<file path="config.mk">
export PLATFORM = ihp-sg13g2
export DESIGN_NAME = nbcac_22di_encoder_seq_flat
export DESIGN_NICKNAME = d
export VERILOG_FILES = /design/src/rtl/nbcac_22di_pkg.sv /design/src/rtl/nbcac_22di_encoder_seq_if.sv /design/src/rtl/nbcac_22di_weight_rom.sv /design/src/rtl/nbcac_22di_encoder_seq.sv /design/src/flat_wrapper.sv
export SDC_FILE = /design/constraint.sdc
export NUM_CORES = 1
export LEC_CHECK = 0
export BUFFER_PORTS_ARGS = -buffer_cell sg13g2_buf_2
export CORE_UTILIZATION = 35
export CTS_CLUSTER_DIAMETER = 50
export DETAILED_ROUTE_END_ITERATION = 10
export SKIP_LAST_GASP = 1
export SLEW_MARGIN = 30
export SYNTH_ARGS = -nofsm -noshare
export SYNTH_HDL_FRONTEND = slang
export SYNTH_HIERARCHICAL = 1
export SYNTH_SLANG_ARGS = --single-unit
</file>
<file path="constraint.sdc">
create_clock -name clk -period 2.6 [get_ports clk]
set_input_delay 0.13 -clock clk [delete_from_list [all_inputs] [get_ports clk]]
set_output_delay 0.13 -clock clk [all_outputs]
set_load 0.03 [all_outputs]
</file>
<file path="src/rtl/nbcac_22di_pkg.sv">
// Shared constants, weight table and FSM state type for the 22-bit NBCAC encoder/decoder family.
package nbcac_22di_pkg;

    localparam int unsigned NB_W  = 22;
    localparam int unsigned NB_N  = 31;
    localparam int unsigned R_W   = NB_W + 1;
    localparam int unsigned IDX_W = 5;

    // Numeral weights s1..s31; s1 is the parity bit carried in d[1].
    localparam logic [31:0] NBCAC22_S [1:31] = '{
        32'd1,       32'd1664080, 32'd1028458, 32'd635622, 32'd392836,
        32'd242786,  32'd150050,  32'd92736,   32'd57314,  32'd35422,
        32'd21892,   32'd13530,   32'd8362,    32'd5168,   32'd3194,
        32'd1974,    32'd1220,    32'd754,     32'd466,    32'd288,
        32'd178,     32'd110,     32'd68,      32'd42,     32'd26,
        32'd16,      32'd10,      32'd6,       32'd4,      32'd2,
        32'd2
    };

    typedef enum logic [1:0] {
        IDLE = 2'd0,
        RUN  = 2'd1,
        DONE = 2'd2
    } state_t;

endpackage

</file>
<file path="src/rtl/nbcac_22di_encoder_seq_if.sv">
// Input/output valid-ready bundle of the sequential NBCAC encoder; out_code bit 0 is always 0.
interface nbcac_22di_encoder_seq_if;
    import nbcac_22di_pkg::*;

    logic            in_valid;
    logic            in_ready;
    logic [NB_W-1:0] in_data;
    logic            out_valid;
    logic            out_ready;
    logic [NB_N:0]   out_code;
    logic            err;

    modport master (
        output in_valid, in_data, out_ready,
        input  in_ready, out_valid, out_code, err
    );

    modport slave (
        input  in_valid, in_data, out_ready,
        output in_ready, out_valid, out_code, err
    );

endinterface

</file>
<file path="src/rtl/nbcac_22di_weight_rom.sv">
// Combinational index-to-weight lookup; index 0 and out-of-range indices return 0.
module nbcac_22di_weight_rom
    import nbcac_22di_pkg::*;
(
    input  logic [IDX_W-1:0] idx,
    output logic [R_W-1:0]   weight_c
);

    always_comb begin
        weight_c = '0;
        for (int unsigned k = 1; k <= NB_N; k++) begin
            if (idx == IDX_W'(k)) begin
                weight_c = R_W'(NBCAC22_S[k]);
            end
        end
    end

endmodule

</file>
<file path="src/rtl/nbcac_22di_encoder_seq.sv">
// Sequential greedy NBCAC encoder: one codeword bit per cycle, valid/ready on both sides.
// Optional residual check enabled by defining NBCAC_ENC_CHECK_EN.
module nbcac_22di_encoder_seq
    import nbcac_22di_pkg::*;
(
    input logic                     clk,
    input logic                     rst,
    nbcac_22di_encoder_seq_if.slave bus
);

    localparam logic [IDX_W-1:0] IDX_FIRST = IDX_W'(2);
    localparam logic [IDX_W-1:0] IDX_LAST  = IDX_W'(NB_N);

    state_t           state_q, state_d;
    logic [IDX_W-1:0] idx_q, idx_d;
    logic [R_W-1:0]   r_q, r_d;
    logic [NB_N:0]    code_q, code_d;
    logic             err_q, err_d;
    logic             in_ready_q, in_ready_d;
    logic             out_valid_q, out_valid_d;

    logic [R_W-1:0]   weight_c;
    logic             ge_c;
    logic [R_W-1:0]   r_sub_c;

    nbcac_22di_weight_rom u_rom (
        .idx      (idx_q),
        .weight_c (weight_c)
    );

    // Single shared comparator/subtractor for the current weight.
    assign ge_c    = (r_q >= weight_c);
    assign r_sub_c = ge_c ? (r_q - weight_c) : r_q;

    always_ff @(posedge clk) begin
        if (rst) begin
            state_q     <= IDLE;
            idx_q       <= IDX_FIRST;
            r_q         <= '0;
            code_q      <= '0;
            err_q       <= 1'b0;
            in_ready_q  <= 1'b1;
            out_valid_q <= 1'b0;
        end else begin
            state_q     <= state_d;
            idx_q       <= idx_d;
            r_q         <= r_d;
            code_q      <= code_d;
            err_q       <= err_d;
            in_ready_q  <= in_ready_d;
            out_valid_q <= out_valid_d;
        end
    end

    always_comb begin
        state_d = state_q;
        idx_d   = idx_q;
        r_d     = r_q;
        code_d  = code_q;
        err_d   = err_q;

        unique case (state_q)
            IDLE: begin
                if (bus.in_valid) begin
                    r_d     = R_W'(bus.in_data);
                    code_d  = '0;
                    idx_d   = IDX_FIRST;
                    err_d   = 1'b0;
                    state_d = RUN;
                end
            end
            RUN: begin
                code_d[idx_q] = ge_c;
                r_d           = r_sub_c;
                if (idx_q == IDX_LAST) begin
                    // Leftover after s31 becomes the parity digit d[1].
                    code_d[1] = r_sub_c[0];
                    state_d   = DONE;
`ifdef NBCAC_ENC_CHECK_EN
                    err_d     = (r_sub_c > R_W'(1));
`endif
                end else begin
                    idx_d = idx_q + IDX_W'(1);
                end
            end
            DONE: begin
                if (bus.out_ready) begin
                    err_d   = 1'b0;
                    idx_d   = IDX_FIRST;
                    state_d = IDLE;
                end
            end
            default: begin
                state_d = IDLE;
            end
        endcase

        in_ready_d  = (state_d == IDLE);
        out_valid_d = (state_d == DONE);
    end

    assign bus.in_ready  = in_ready_q;
    assign bus.out_valid = out_valid_q;
    assign bus.out_code  = code_q;
    assign bus.err       = err_q;

endmodule
</file>
<file path="src/flat_wrapper.sv">
// flat-port wrapper written by rule: the top's interface ports become plain ports
module nbcac_22di_encoder_seq_flat import nbcac_22di_pkg::*;
  (clk, rst, bus_in_valid, bus_in_data, bus_out_ready, bus_in_ready, bus_out_valid, bus_out_code, bus_err);
  nbcac_22di_encoder_seq_if bus_i ();
  input logic clk;
  input logic rst;
  input wire logic [$bits(bus_i.in_valid)-1:0] bus_in_valid;
  input wire logic [$bits(bus_i.in_data)-1:0] bus_in_data;
  input wire logic [$bits(bus_i.out_ready)-1:0] bus_out_ready;
  output wire logic [$bits(bus_i.in_ready)-1:0] bus_in_ready;
  output wire logic [$bits(bus_i.out_valid)-1:0] bus_out_valid;
  output wire logic [$bits(bus_i.out_code)-1:0] bus_out_code;
  output wire logic [$bits(bus_i.err)-1:0] bus_err;
  assign bus_i.in_valid = bus_in_valid;
  assign bus_i.in_data = bus_in_data;
  assign bus_i.out_ready = bus_out_ready;
  assign bus_in_ready = bus_i.in_ready;
  assign bus_out_valid = bus_i.out_valid;
  assign bus_out_code = bus_i.out_code;
  assign bus_err = bus_i.err;
  nbcac_22di_encoder_seq u_core (.clk(clk), .rst(rst), .bus(bus_i));
endmodule
</file>
# Word-level counts from Yosys, hierarchy flattened
# Index checks and enable logic that the tools add are counted.
# totals
regBits	65
input_bits	26
out_inout_bits	35
elab_cells	112
# op_classes
add_sub_neg	2
order_cmp	3
eq_ne	38
n_mux	51
n_reduce_logical	10
# ops
cell	n
two-way mux 23 bit	32
equality test 5 bit (second input constant)	16
case mux 32 bit (2 select lines)	1
case mux 23 bit (2 select lines)	1
equality test 5 x 4 -> 1 bit (second input constant)	8
bitwise mux 32 bit	1
two-way mux 32 bit	1
greater-or-equal comparator 23 bit	1
subtractor 23 bit	1
equality test 5 x 3 -> 1 bit (second input constant)	4
two-way mux 5 bit	3
case mux 5 bit (3 select lines)	1
equality test 5 x 2 -> 1 bit (second input constant)	2
< comparator 5 x 6 -> 1 bit (second input constant)	1
two-way mux 2 bit	3
!= test 2 bit (second input constant)	3
case mux 2 bit (3 select lines)	1
AND reduction 3 bit	2
adder 5 x 1 -> 5 bit (second input constant)	1
demux 1 bit (select 5 bit)	1
equality test 5 x 1 -> 1 bit (second input constant)	1
greater-or-equal comparator 5 x 1 -> 1 bit (second input constant)	1
two-way mux 1 bit	5
equality test 2 bit (second input constant)	2
9 further kinds	11

# Depth between registers and ports, before layout
# Gate-level depths: netlist of run 1.
# depth
ltp_word	36
ltp_mapped	19
mapped_depth_nobuf	15

# Modules after synthesis
# Netlist of run 1, hierarchy kept.
# by_module_without_submodules
module	n_inst	cells_per_inst	area_each_um2	seq_area_each_um2
nbcac_22di_encoder_seq	1	623	8224.2	3086.3
nbcac_22di_weight_rom	1	117	1228.1	0.0

# Worst setup path before layout of run 1
# No wires, ideal clock.
# synth_timing
path_kind	reg-to-reg
startpoint	register u_core.idx_q[3]
endpoint	register u_core.r_q[20]
setup_ns	0.132
t_arrival_ns	2.271
t_required_ns	2.468
slack_ns	0.197
path_stages_with_launch	17
n_path_buf	1
period_less_slack_ns	2.403
path_cell_list	dfrbpq_1 > nand2b_1 > o21ai_1 > or2_1 > nand3_1 > nor2b_2 > o21ai_1 > a221oi_1 > a221oi_1 > buf_2 > a221oi_1 > o21ai_1 > o21ai_1 > a221oi_1 > or4_1 > nand3_1 > nand4_1
# synth_between
word_cells_on_any_way	68
classes_between	add/sub (1); order compare (1); eq/ne (32); mux (33); reduce/logical (1)
# synth_lines
item	line	text
start, declared	nbcac_22di_encoder_seq.sv:15	logic [IDX_W-1:0] idx_q, idx_d;
start signal, assigned	nbcac_22di_encoder_seq.sv:46	idx_q <= idx_d;
equality test 5 x 2 -> 1 bit	nbcac_22di_weight_rom.sv:12	if (idx == IDX_W'(k)) begin
two-way mux 23 bit (28 in series)	nbcac_22di_weight_rom.sv:12	
two-way mux 23 bit *	nbcac_22di_weight_rom.sv:12	
named net u_core.weight_c[1]	nbcac_22di_encoder_seq.sv:22	logic [R_W-1:0] weight_c;
subtractor 23 bit or greater-or-equal comparator 23 bit (tied branches)	nbcac_22di_encoder_seq.sv:33, nbcac_22di_encoder_seq.sv:32	
two-way mux 23 bit or != test 2 x 1 -> 1 bit (tied branches)	--	
case mux 23 bit (2 select lines) or AND reduction 3 bit (tied branches)	--	
end signal, assigned	nbcac_22di_encoder_seq.sv:47	r_q <= r_d;
end, declared	nbcac_22di_encoder_seq.sv:16	logic [R_W-1:0] r_q, r_d;
# The timed path passes the listed nets; every way through them passes the cells marked *. The select of a mux whose other input is x is not followed.
# A chain may end at the register's enable or synchronous reset.

# Final worst setup path of run 1
# layout_timing
startpoint	register u_core.idx_q[4]
endpoint	register u_core.code_q[17], in the netlist u_core/bus.out_code[17]
# layout_between
word_cells_on_any_way	70
classes_between	order compare (3); eq/ne (31); mux (35); reduce/logical (1)
# layout_lines
item	line	text
equality test 5 x 2 -> 1 bit	nbcac_22di_weight_rom.sv:12	
two-way mux 23 bit (28 in series)	nbcac_22di_weight_rom.sv:12	
two-way mux 23 bit *	nbcac_22di_weight_rom.sv:12	
named net u_core.weight_c[3]	nbcac_22di_encoder_seq.sv:22	
greater-or-equal comparator 23 bit *	nbcac_22di_encoder_seq.sv:32	assign ge_c = (r_q >= weight_c);
bitwise mux 32 bit *	nbcac_22di_encoder_seq.sv:73	code_d[idx_q] = ge_c;
case mux 32 bit (2 select lines) *	nbcac_22di_encoder_seq.sv:62	unique case (state_q)
end signal, assigned	nbcac_22di_encoder_seq.sv:48	code_q <= code_d;
end, declared	nbcac_22di_encoder_seq.sv:17	logic [NB_N:0] code_q, code_d;
# The timed path passes the listed nets; every way through them passes the cells marked *.

==> flow_summary.ini, run 1 <==
[worst_setup_path]
reg2reg_to = u_core/bus.out_code[17]
crit_cells = 19
timing.critical_path.cells = nand2b_2, o21ai_1, buf_2, a22oi_1, o21ai_1, buf_1, nand2b_1, o21ai_1, a221oi_1, a221oi_1, buf_8, o21ai_1, buf_1, or3_1, a221oi_1, or2_2, buf_8, mux2_1, nor2_2
crit_path_frequent_cell = sg13g2_o21ai_1
max_stage_delay_ps = 210
critical_path.endpoint_type = register
worst_ep_arrival_time_ps = 2780
worstRegToRegCells = 19
critical_path_required_ps = 2770
crit_slowest_cell = sg13g2_dfrbpq_2
crit_end = u_core/bus.out_code[17]
rr_startpoint = u_core/idx_q[4]
crit_path_start_kind = register
critPathKind = reg -> reg
crit_path_max_fanout = 8
source_of_the_critical_timing_path = u_core/idx_q[4]
worst-path-buf-inv = 5
worst-r2r-setup-slack_ps = -20
critical_path.top_delay_family = compound AO/OA/AOI/OAI gates

[placement]
placed_area_sq_mm = 0.01096
io_buffer_count = 59
detailedPlacementHpwl_um = 17340
routabilityCongestion = 0.4879
detailedPlace.worstSlack_ps = -91.62

[global_routing]
pin_count_of_the_biggest_net_entering_global_routing = 17
antenna_found_initial = 0
grt-ovfl-total = 0
grt_pass1_vias = 5550
globalRouteTotalUtil_pct = 7.379
grt_pass1_wl_um = 34380

[timing]
finalSetupViolations = 4
grt_setup_unrepaired = yes
timing.final.max_slew_violations = 0
final_report_hold_violation_count = 0
timing.fmax_mhz = 382.1
timing.max_slew.rel_slack_pct = 84.13
clock_skew_ps = 7.689
tightestPinTransition_ps = 397.8
drv_fanout = 1
post-route-period-util_pct = 100.7
final_period_minus_worst_setup_slack_ps = 2617
post-route-worst-setup-slack_ps = -16.94

[layout]
multi_input_comb_area_sq_mm = 0.005717
seq_area_sq_mm = 0.003095
fraction_of_final_layout_cells_sized_beyond_drive_strength_1_pct = 16.75
number_of_antenna_cells_inserted = 0
flow.area_growth_from_synthesis_pct = 29.73
filler_cell_count = 1663
final_net_count = 1012
post-route-cell-area_sq_mm = 0.01226

[clocking]
cts-root-buf = sg13g2_buf_8
clkTransAtPathRegs_ps = 30
ctsHoldBuffers = 0
clk_latency_ps = 290
cts_made_buffers = 17
cts_buffer_depth = 2
numClockSinks = 63
cts_tree = done
cts_max_level = 4

[route]
wl_per_cell_um = 22.57
totalWireLength_um = 22230
drc = 0
vias = 5679
first_iter_violations = 336
viasPerCell = 5.765
drtAntennaViolNets = 0
drt_pass1_iterations = 4

[power]
clockPowerShare_pct = 42.1
power.net_switching_w = 0.0006207
power.internal_w = 0.002441
seq_pwr_share_pct = 44.5
worst_ir_drop_vdd_mv = 3.977
power.combinational.fraction_pct = 13.4
p_leak_nw = 956.0
powerDensity_mw_per_mm2 = 249.8
swShare_pct = 20.26

[die]
die_h_um = 199.3
die_area_sq_mm = 0.03974
fp-row-count = 43
tap-cell-count = 0
core-area_sq_mm = 0.02660
io-pin-count = 61
horizontal_die_dimension_um = 199.3
effective_utilization_at_floorplan_pct = 35.53

[worst_hold_path]
worst_hold_path_type = in -> reg
worst_hold_path.num_cells = 3

[run_status]
violated_checks = max-fanout violations, negative setup slack
status = complete, but fails checks

[logic_synthesis]
synth.yosys.warnings = 5
syn_area_sq_mm = 0.009453
synthesis.area_per_instance_sq_um = 12.77
syn-instance-count = 740
synthDistinctLibCells = 37
synthDominantCellAreaShare_pct = 32.65
synth.area.top_cells = sg13g2_dfrbpq_1 (33%), sg13g2_nor2_1 (6.6%), sg13g2_o21ai_1 (6.5%)
postSynthRegisterBits = 63
synth_seq_area_share_pct = 32.65
yosysTopAreaCell = sg13g2_dfrbpq_1

[job]
drv_cap = 0
-- state kept, by name, indices dropped and copies added (netlist names) --
signal	cells
u_core/r_q	23
u_core/idx_q	5
u_core/bus.out_code	32
u_core/bus.in_ready	1
u_core/state_q	2
-- timing repair --
| item | 4_1_cts | 5_1_grt |
|---|---|---|
| setup buffers | 1 | 23 |
| resized for setup | 4 | 67 |
| endpoints found under the hold margin | 0 | 0 |
| endpoints found under the setup margin | 34 | 55 |
| pin swaps | 2 | 40 |
-- logic make-up after synthesis --
logic type	synth area share, %
other	0.2303
buffers and inverters	8.523
muxes	1.920
and+or+nand+nor	33.09
AOI/OAI and AO/OA	19.28
xor gates and xnor gates	4.300
DFF	32.65
-- power by group through the flow --
| stage | Clock (W) | Sequential [W] | Combinational, W |
|---|---|---|---|
| after floorplan | 0 | 0.00137 | 0.000272 |
| after global routing | 0.00135 | 0.00137 | 0.000455 |
| after CTS | 0.00131 | 0.00136 | 0.000385 |
| after detailed placement | 0 | 0.00137 | 0.000381 |
| after global placement | 0 | 0.00137 | 0.000380 |
| final | 0.00129 | 0.00136 | 0.000411 |
-- cell usage after synthesis (all sizes together) --
cell type	count
a21oi	65
buf	55
nand2	65
mux2	10
nor2	88
a21o	8
nand2b	41
o21ai	68
tielo	2
or2	5
and4	1
or3	2
xor2	8
nor2b	40
nor3	34
inv	39
nand4	11
a22oi	18
nor4	7
or4	3
nand3b	5
and2	22
and3	5
tiehi	1
nand3	32
a221oi	22
xnor2	20
dfrbpq	63
-- layout by cell type, fill, tap and decap left out, drive strengths merged --
cell type | synthesis | final
buf | 55 | 236
tiehi | 1 | 63
nand2b | 41 | 41
and4 | 1 | 1
xor2 | 8 | 8
nand2 | 65 | 65
a22oi | 18 | 18
inv | 39 | 40
nor3 | 34 | 34
tielo | 2 | 3
and2 | 22 | 22
xnor2 | 20 | 20
nand3b | 5 | 5
or4 | 3 | 3
nand3 | 32 | 32
a21o | 8 | 8
and3 | 5 | 5
a21oi | 65 | 65
nand4 | 11 | 11
nor2b | 40 | 40
dfrbpq | 63 | 63
or3 | 2 | 2
a221oi | 22 | 22
nor4 | 7 | 7
nor2 | 88 | 88
mux2 | 10 | 10
o21ai | 68 | 68
or2 | 5 | 5
-- area by class of cell --
| type | instances | area share [%] |
|---|---|---|
| sequential | 63 | 25.24 |
| inverter | 39 | 1.761 |
| multi-input combinational | 580 | 46.62 |
| clock inverter | 1 | 0.04439 |
| timing repair buffer | 219 | 16.32 |
| tie | 66 | 3.906 |
| clock buffer | 17 | 6.110 |
-- worst min-delay path: cells and delay by family --
kind            cells  cell delay, ps
buf+inv             1              60
simple gates        1              30
compound gates      1              60
-- routing by layer --
layer / track usage [%] / up-vias / routed length, um
Metal5: 0 / - / 0
Metal4: 0.1004 / 0 / 795
Metal3: 11.90 / 149 / 9800
Metal2: 18.14 / 2530 / 11630
Metal1: - / 3000 / -
-- stage by stage --
stage	setup TNS (ps)	util (%)	std cells	total power [W]	hold WS (ps)
final	-38.12	46.10	985	0.003063	23.90
after global routing	-4221	46.10	985	0.003174	10.68
after CTS	0	44.15	962	0.003061	6.073
after detailed placement	-786.6	41.21	943	0.001755	302.0
after global placement	-1.170	41.21	943	0.001753	297.5
after floorplan	0	-	803	0.001638	242.6
-- how the worst min path moves through the flow --
stage                                       start                 endpoint  slack (ps)
after floorplan                    bus_in_data[7]            u_core/r_q[7]         240
final                              bus_in_data[3]            u_core/r_q[3]          20
after global routing               bus_in_data[3]            u_core/r_q[3]          10
after detailed placement  u_core/bus.out_code[20]  u_core/bus.out_code[20]         300
after global placement    u_core/bus.out_code[10]  u_core/bus.out_code[10]         300
after CTS                          bus_in_data[3]            u_core/r_q[3]           6
(Power assumes the default switching activity.)
==> inputs of run 2 (changes only) <==
--- a/config.mk
+++ b/config.mk
@@ -9,6 +9,7 @@
 export CORE_UTILIZATION = 35
 export CTS_CLUSTER_DIAMETER = 50
 export DETAILED_ROUTE_END_ITERATION = 10
+export GPL_TIMING_DRIVEN = 0
 export SKIP_LAST_GASP = 1
 export SLEW_MARGIN = 30
 export SYNTH_ARGS = -nofsm -noshare
==> run 2 against run 1 <==
Net effect:
- the run still ends with max-fanout violations, negative setup slack unresolved
- utilization grew 2.6 points
- combinational power grew 15%
- die area is the same
- global-route usage grew 1.3 points
- worst setup slack lost 180 ps
- critical endpoint is now u_core/r_q[20]
==> flow_summary.ini, run 2 (synthesis gave the netlist of run 1 again) <==
[run_status]
status = complete, but fails checks
violated_checks = max-fanout violations, negative setup slack

[route]
totalWireLength_um = 25870
first_iter_violations = 418
metal3_wirelength_um = 11150
metal4_wirelength_um = 1900
drtAntennaViolNets = 0
viasPerCell = 5.982
wl_per_cell_um = 25.44
drc = 0
drt_pass1_iterations = 4
vias = 6084
metal2_length_um = 12770

[power]
power.combinational.fraction_pct = 15.1
power.internal_w = 0.002471
clockPowerShare_pct = 41.4
p_leak_nw = 933.8
worst_ir_drop_vdd_mv = 10.79
power.net_switching_w = 0.0006529
swShare_pct = 20.89
powerDensity_mw_per_mm2 = 241.2
seq_pwr_share_pct = 43.5

[worst_hold_path]
holdPathEnd = u_core/r_q[3]
hold_path.startpoint = bus_in_data[3]
worst_hold_path.num_cells = 3
worst_hold_path_type = in -> reg

[timing]
drv_fanout = 1
post-route-worst-setup-slack_ps = -201.1
finalHoldWorstSlack_ps = 28.12
timing.fmax_mhz = 357.0
grt_setup_unrepaired = yes
tightestPinTransition_ps = 362.1
finalSetupViolations = 52
timing.max_slew.rel_slack_pct = 85.56
post-route-period-util_pct = 107.7
timing.final.max_slew_violations = 0
final_report_hold_violation_count = 0
clock_skew_ps = 6.749
final.setup.tns_ps = -5007
final_period_minus_worst_setup_slack_ps = 2801

[layout]
layout.cells.most_common_list = sg13g2_buf_1 (143), sg13g2_nor2_1 (78), sg13g2_buf_2 (69), sg13g2_o21ai_1 (68), sg13g2_tiehi (63)
fraction_of_final_layout_cells_sized_beyond_drive_strength_1_pct = 18.29
post-route-cell-area_sq_mm = 0.01296
largest_register_ffs = 32
final_net_count = 1044
utilization_pct = 48.70
flow.area_growth_from_synthesis_pct = 37.06
number_of_antenna_cells_inserted = 0
layout_commonest_cell = sg13g2_buf_1

[clocking]
cts_tree = done
clk_latency_ps = 300
cts_made_buffers = 17
cts_buffer_depth = 2
cts-root-buf = sg13g2_buf_8
numClockSinks = 63
ctsHoldBuffers = 0
clkTransAtPathRegs_ps = 30
cts_max_level = 4

[worst_setup_path]
reg2reg_to = u_core/r_q[20]
critical_path.endpoint_type = register
timing.critical_path.cells = buf_8, buf_8, o21ai_1, a22oi_1, o21ai_1, buf_1, nand2b_1, o21ai_1, a221oi_1, buf_1, a221oi_1, buf_2, buf_8, o21ai_1, o21ai_1, o21ai_1, a221oi_1, buf_1, buf_1, o21ai_1, nand3_1, nand4_1
worstRegToRegCells = 22
critical_path_required_ps = 2760
crit_slowest_cell = sg13g2_a221oi_1
rr_startpoint = u_core/idx_q[2]
critPathKind = reg -> reg
max_stage_delay_ps = 220
crit_path_start_kind = register
worst-path-buf-inv = 8
crit_path_frequent_cell = sg13g2_o21ai_1
critical_path.top_delay_family = compound AO/OA/AOI/OAI gates
worst_ep_arrival_time_ps = 2960
worst-r2r-setup-slack_ps = -200
crit_path_max_fanout = 8

[die]
tap-cell-count = 0
core-area_sq_mm = 0.02660
effective_utilization_at_floorplan_pct = 35.53
fp-row-count = 43
horizontal_die_dimension_um = 199.3
die_area_sq_mm = 0.03974
io-pin-count = 61
die_h_um = 199.3

[global_routing]
globalRouteTotalUtil_pct = 8.657
pin_count_of_the_biggest_net_entering_global_routing = 17
grt-ovfl-total = 0
grt_pass1_wl_um = 38860
grt_pass1_vias = 5870
antenna_found_initial = 0

[placement]
routabilityCongestion = 0.4941
detailedPlacementHpwl_um = 18370
io_buffer_count = 58
placed_area_sq_mm = 0.01073

[job]
drv_cap = 0
==> run 2: cell types whose count changed in the layout (fill, tap and decap cells not counted), sizes merged <==
| cell | change |
|---|---|
| buf | +32 |
==> run 2: repair_timing <==
item	in CTS	in global routing
setup buffers	99	24
pin swaps	37	52
gates resized for setup	82	49
setup endpoints to repair	55	55
==> run 2: cell type report <==
type,instances,area (sq um)
tie cells,66,479.0
plain buffers,50,624.2
clock inverters,1,5.443
repair buffers,201,2018
inverters,39,215.9
fillers,1606,13650
multi-input cells,580,5770
clock buffers,17,749.3
flip-flops and latches,63,3095
==> run 2: per-stage QoR <==
step | total power [W] | cells | setup WS [ps]
after floorplan | 0.001638 | 803 | 197.0
after CTS | 0.003107 | 1009 | -65.03
final | 0.003125 | 1017 | -201.1
after global placement | 0.001727 | 861 | -383.3
after global routing | 0.003233 | 1017 | -380.3
after detailed placement | 0.001742 | 901 | -1149
==> run 2: layer usage <==
| layer | up-vias | GRT usage [%] | share of wire (%) |
|---|---|---|---|
| Metal1 | 3069 | - | - |
| Metal2 | 2728 | 21.51 | 49 |
| Metal3 | 278 | 13.49 | 43 |
| Metal4 | 9 | 0.4910 | 7.3 |
| Metal5 | - | 0 | 0.20 |
==> run 2: power by group through the flow <==
stage,Clock [W],Combinational (W),Sequential [W]
3_5_place_dp,0,0.000372,0.00137
4_1_cts,0.00131,0.000437,0.00136
3_3_place_gp,0,0.000358,0.00137
6_report,0.00129,0.000472,0.00136
5_1_grt,0.00135,0.000519,0.00136
2_1_floorplan,0,0.000272,0.00137
==> run 2: worst max path at each step <==
stage               slack (ps)  depth (start not counted)             end             from
floorplan                  200                         16  u_core/r_q[20]  u_core/idx_q[3]
global placement          -380                         17  u_core/r_q[18]  u_core/idx_q[3]
detailed placement       -1150                         22   u_core/r_q[5]  u_core/idx_q[3]
CTS                        -70                         20  u_core/r_q[19]  u_core/idx_q[3]
global route              -380                         23  u_core/r_q[12]  u_core/idx_q[3]
finish                    -200                         22  u_core/r_q[20]  u_core/idx_q[2]
==> run 2: worst reg2reg max path: stages (launching register included) <==
cell and delay (ps):
sg13g2_dfrbpq_2 210, sg13g2_buf_8 90, sg13g2_buf_8 80, sg13g2_o21ai_1 170, sg13g2_a22oi_1 100, sg13g2_o21ai_1 170
sg13g2_buf_1 120, sg13g2_nand2b_1 70, sg13g2_o21ai_1 140, sg13g2_a221oi_1 100, sg13g2_buf_1 100, sg13g2_a221oi_1 140
sg13g2_buf_2 140, sg13g2_buf_8 80, sg13g2_o21ai_1 70, sg13g2_o21ai_1 150, sg13g2_o21ai_1 110, sg13g2_a221oi_1 220
sg13g2_buf_1 120, sg13g2_buf_1 70, sg13g2_o21ai_1 50, sg13g2_nand3_1 60, sg13g2_nand4_1 100
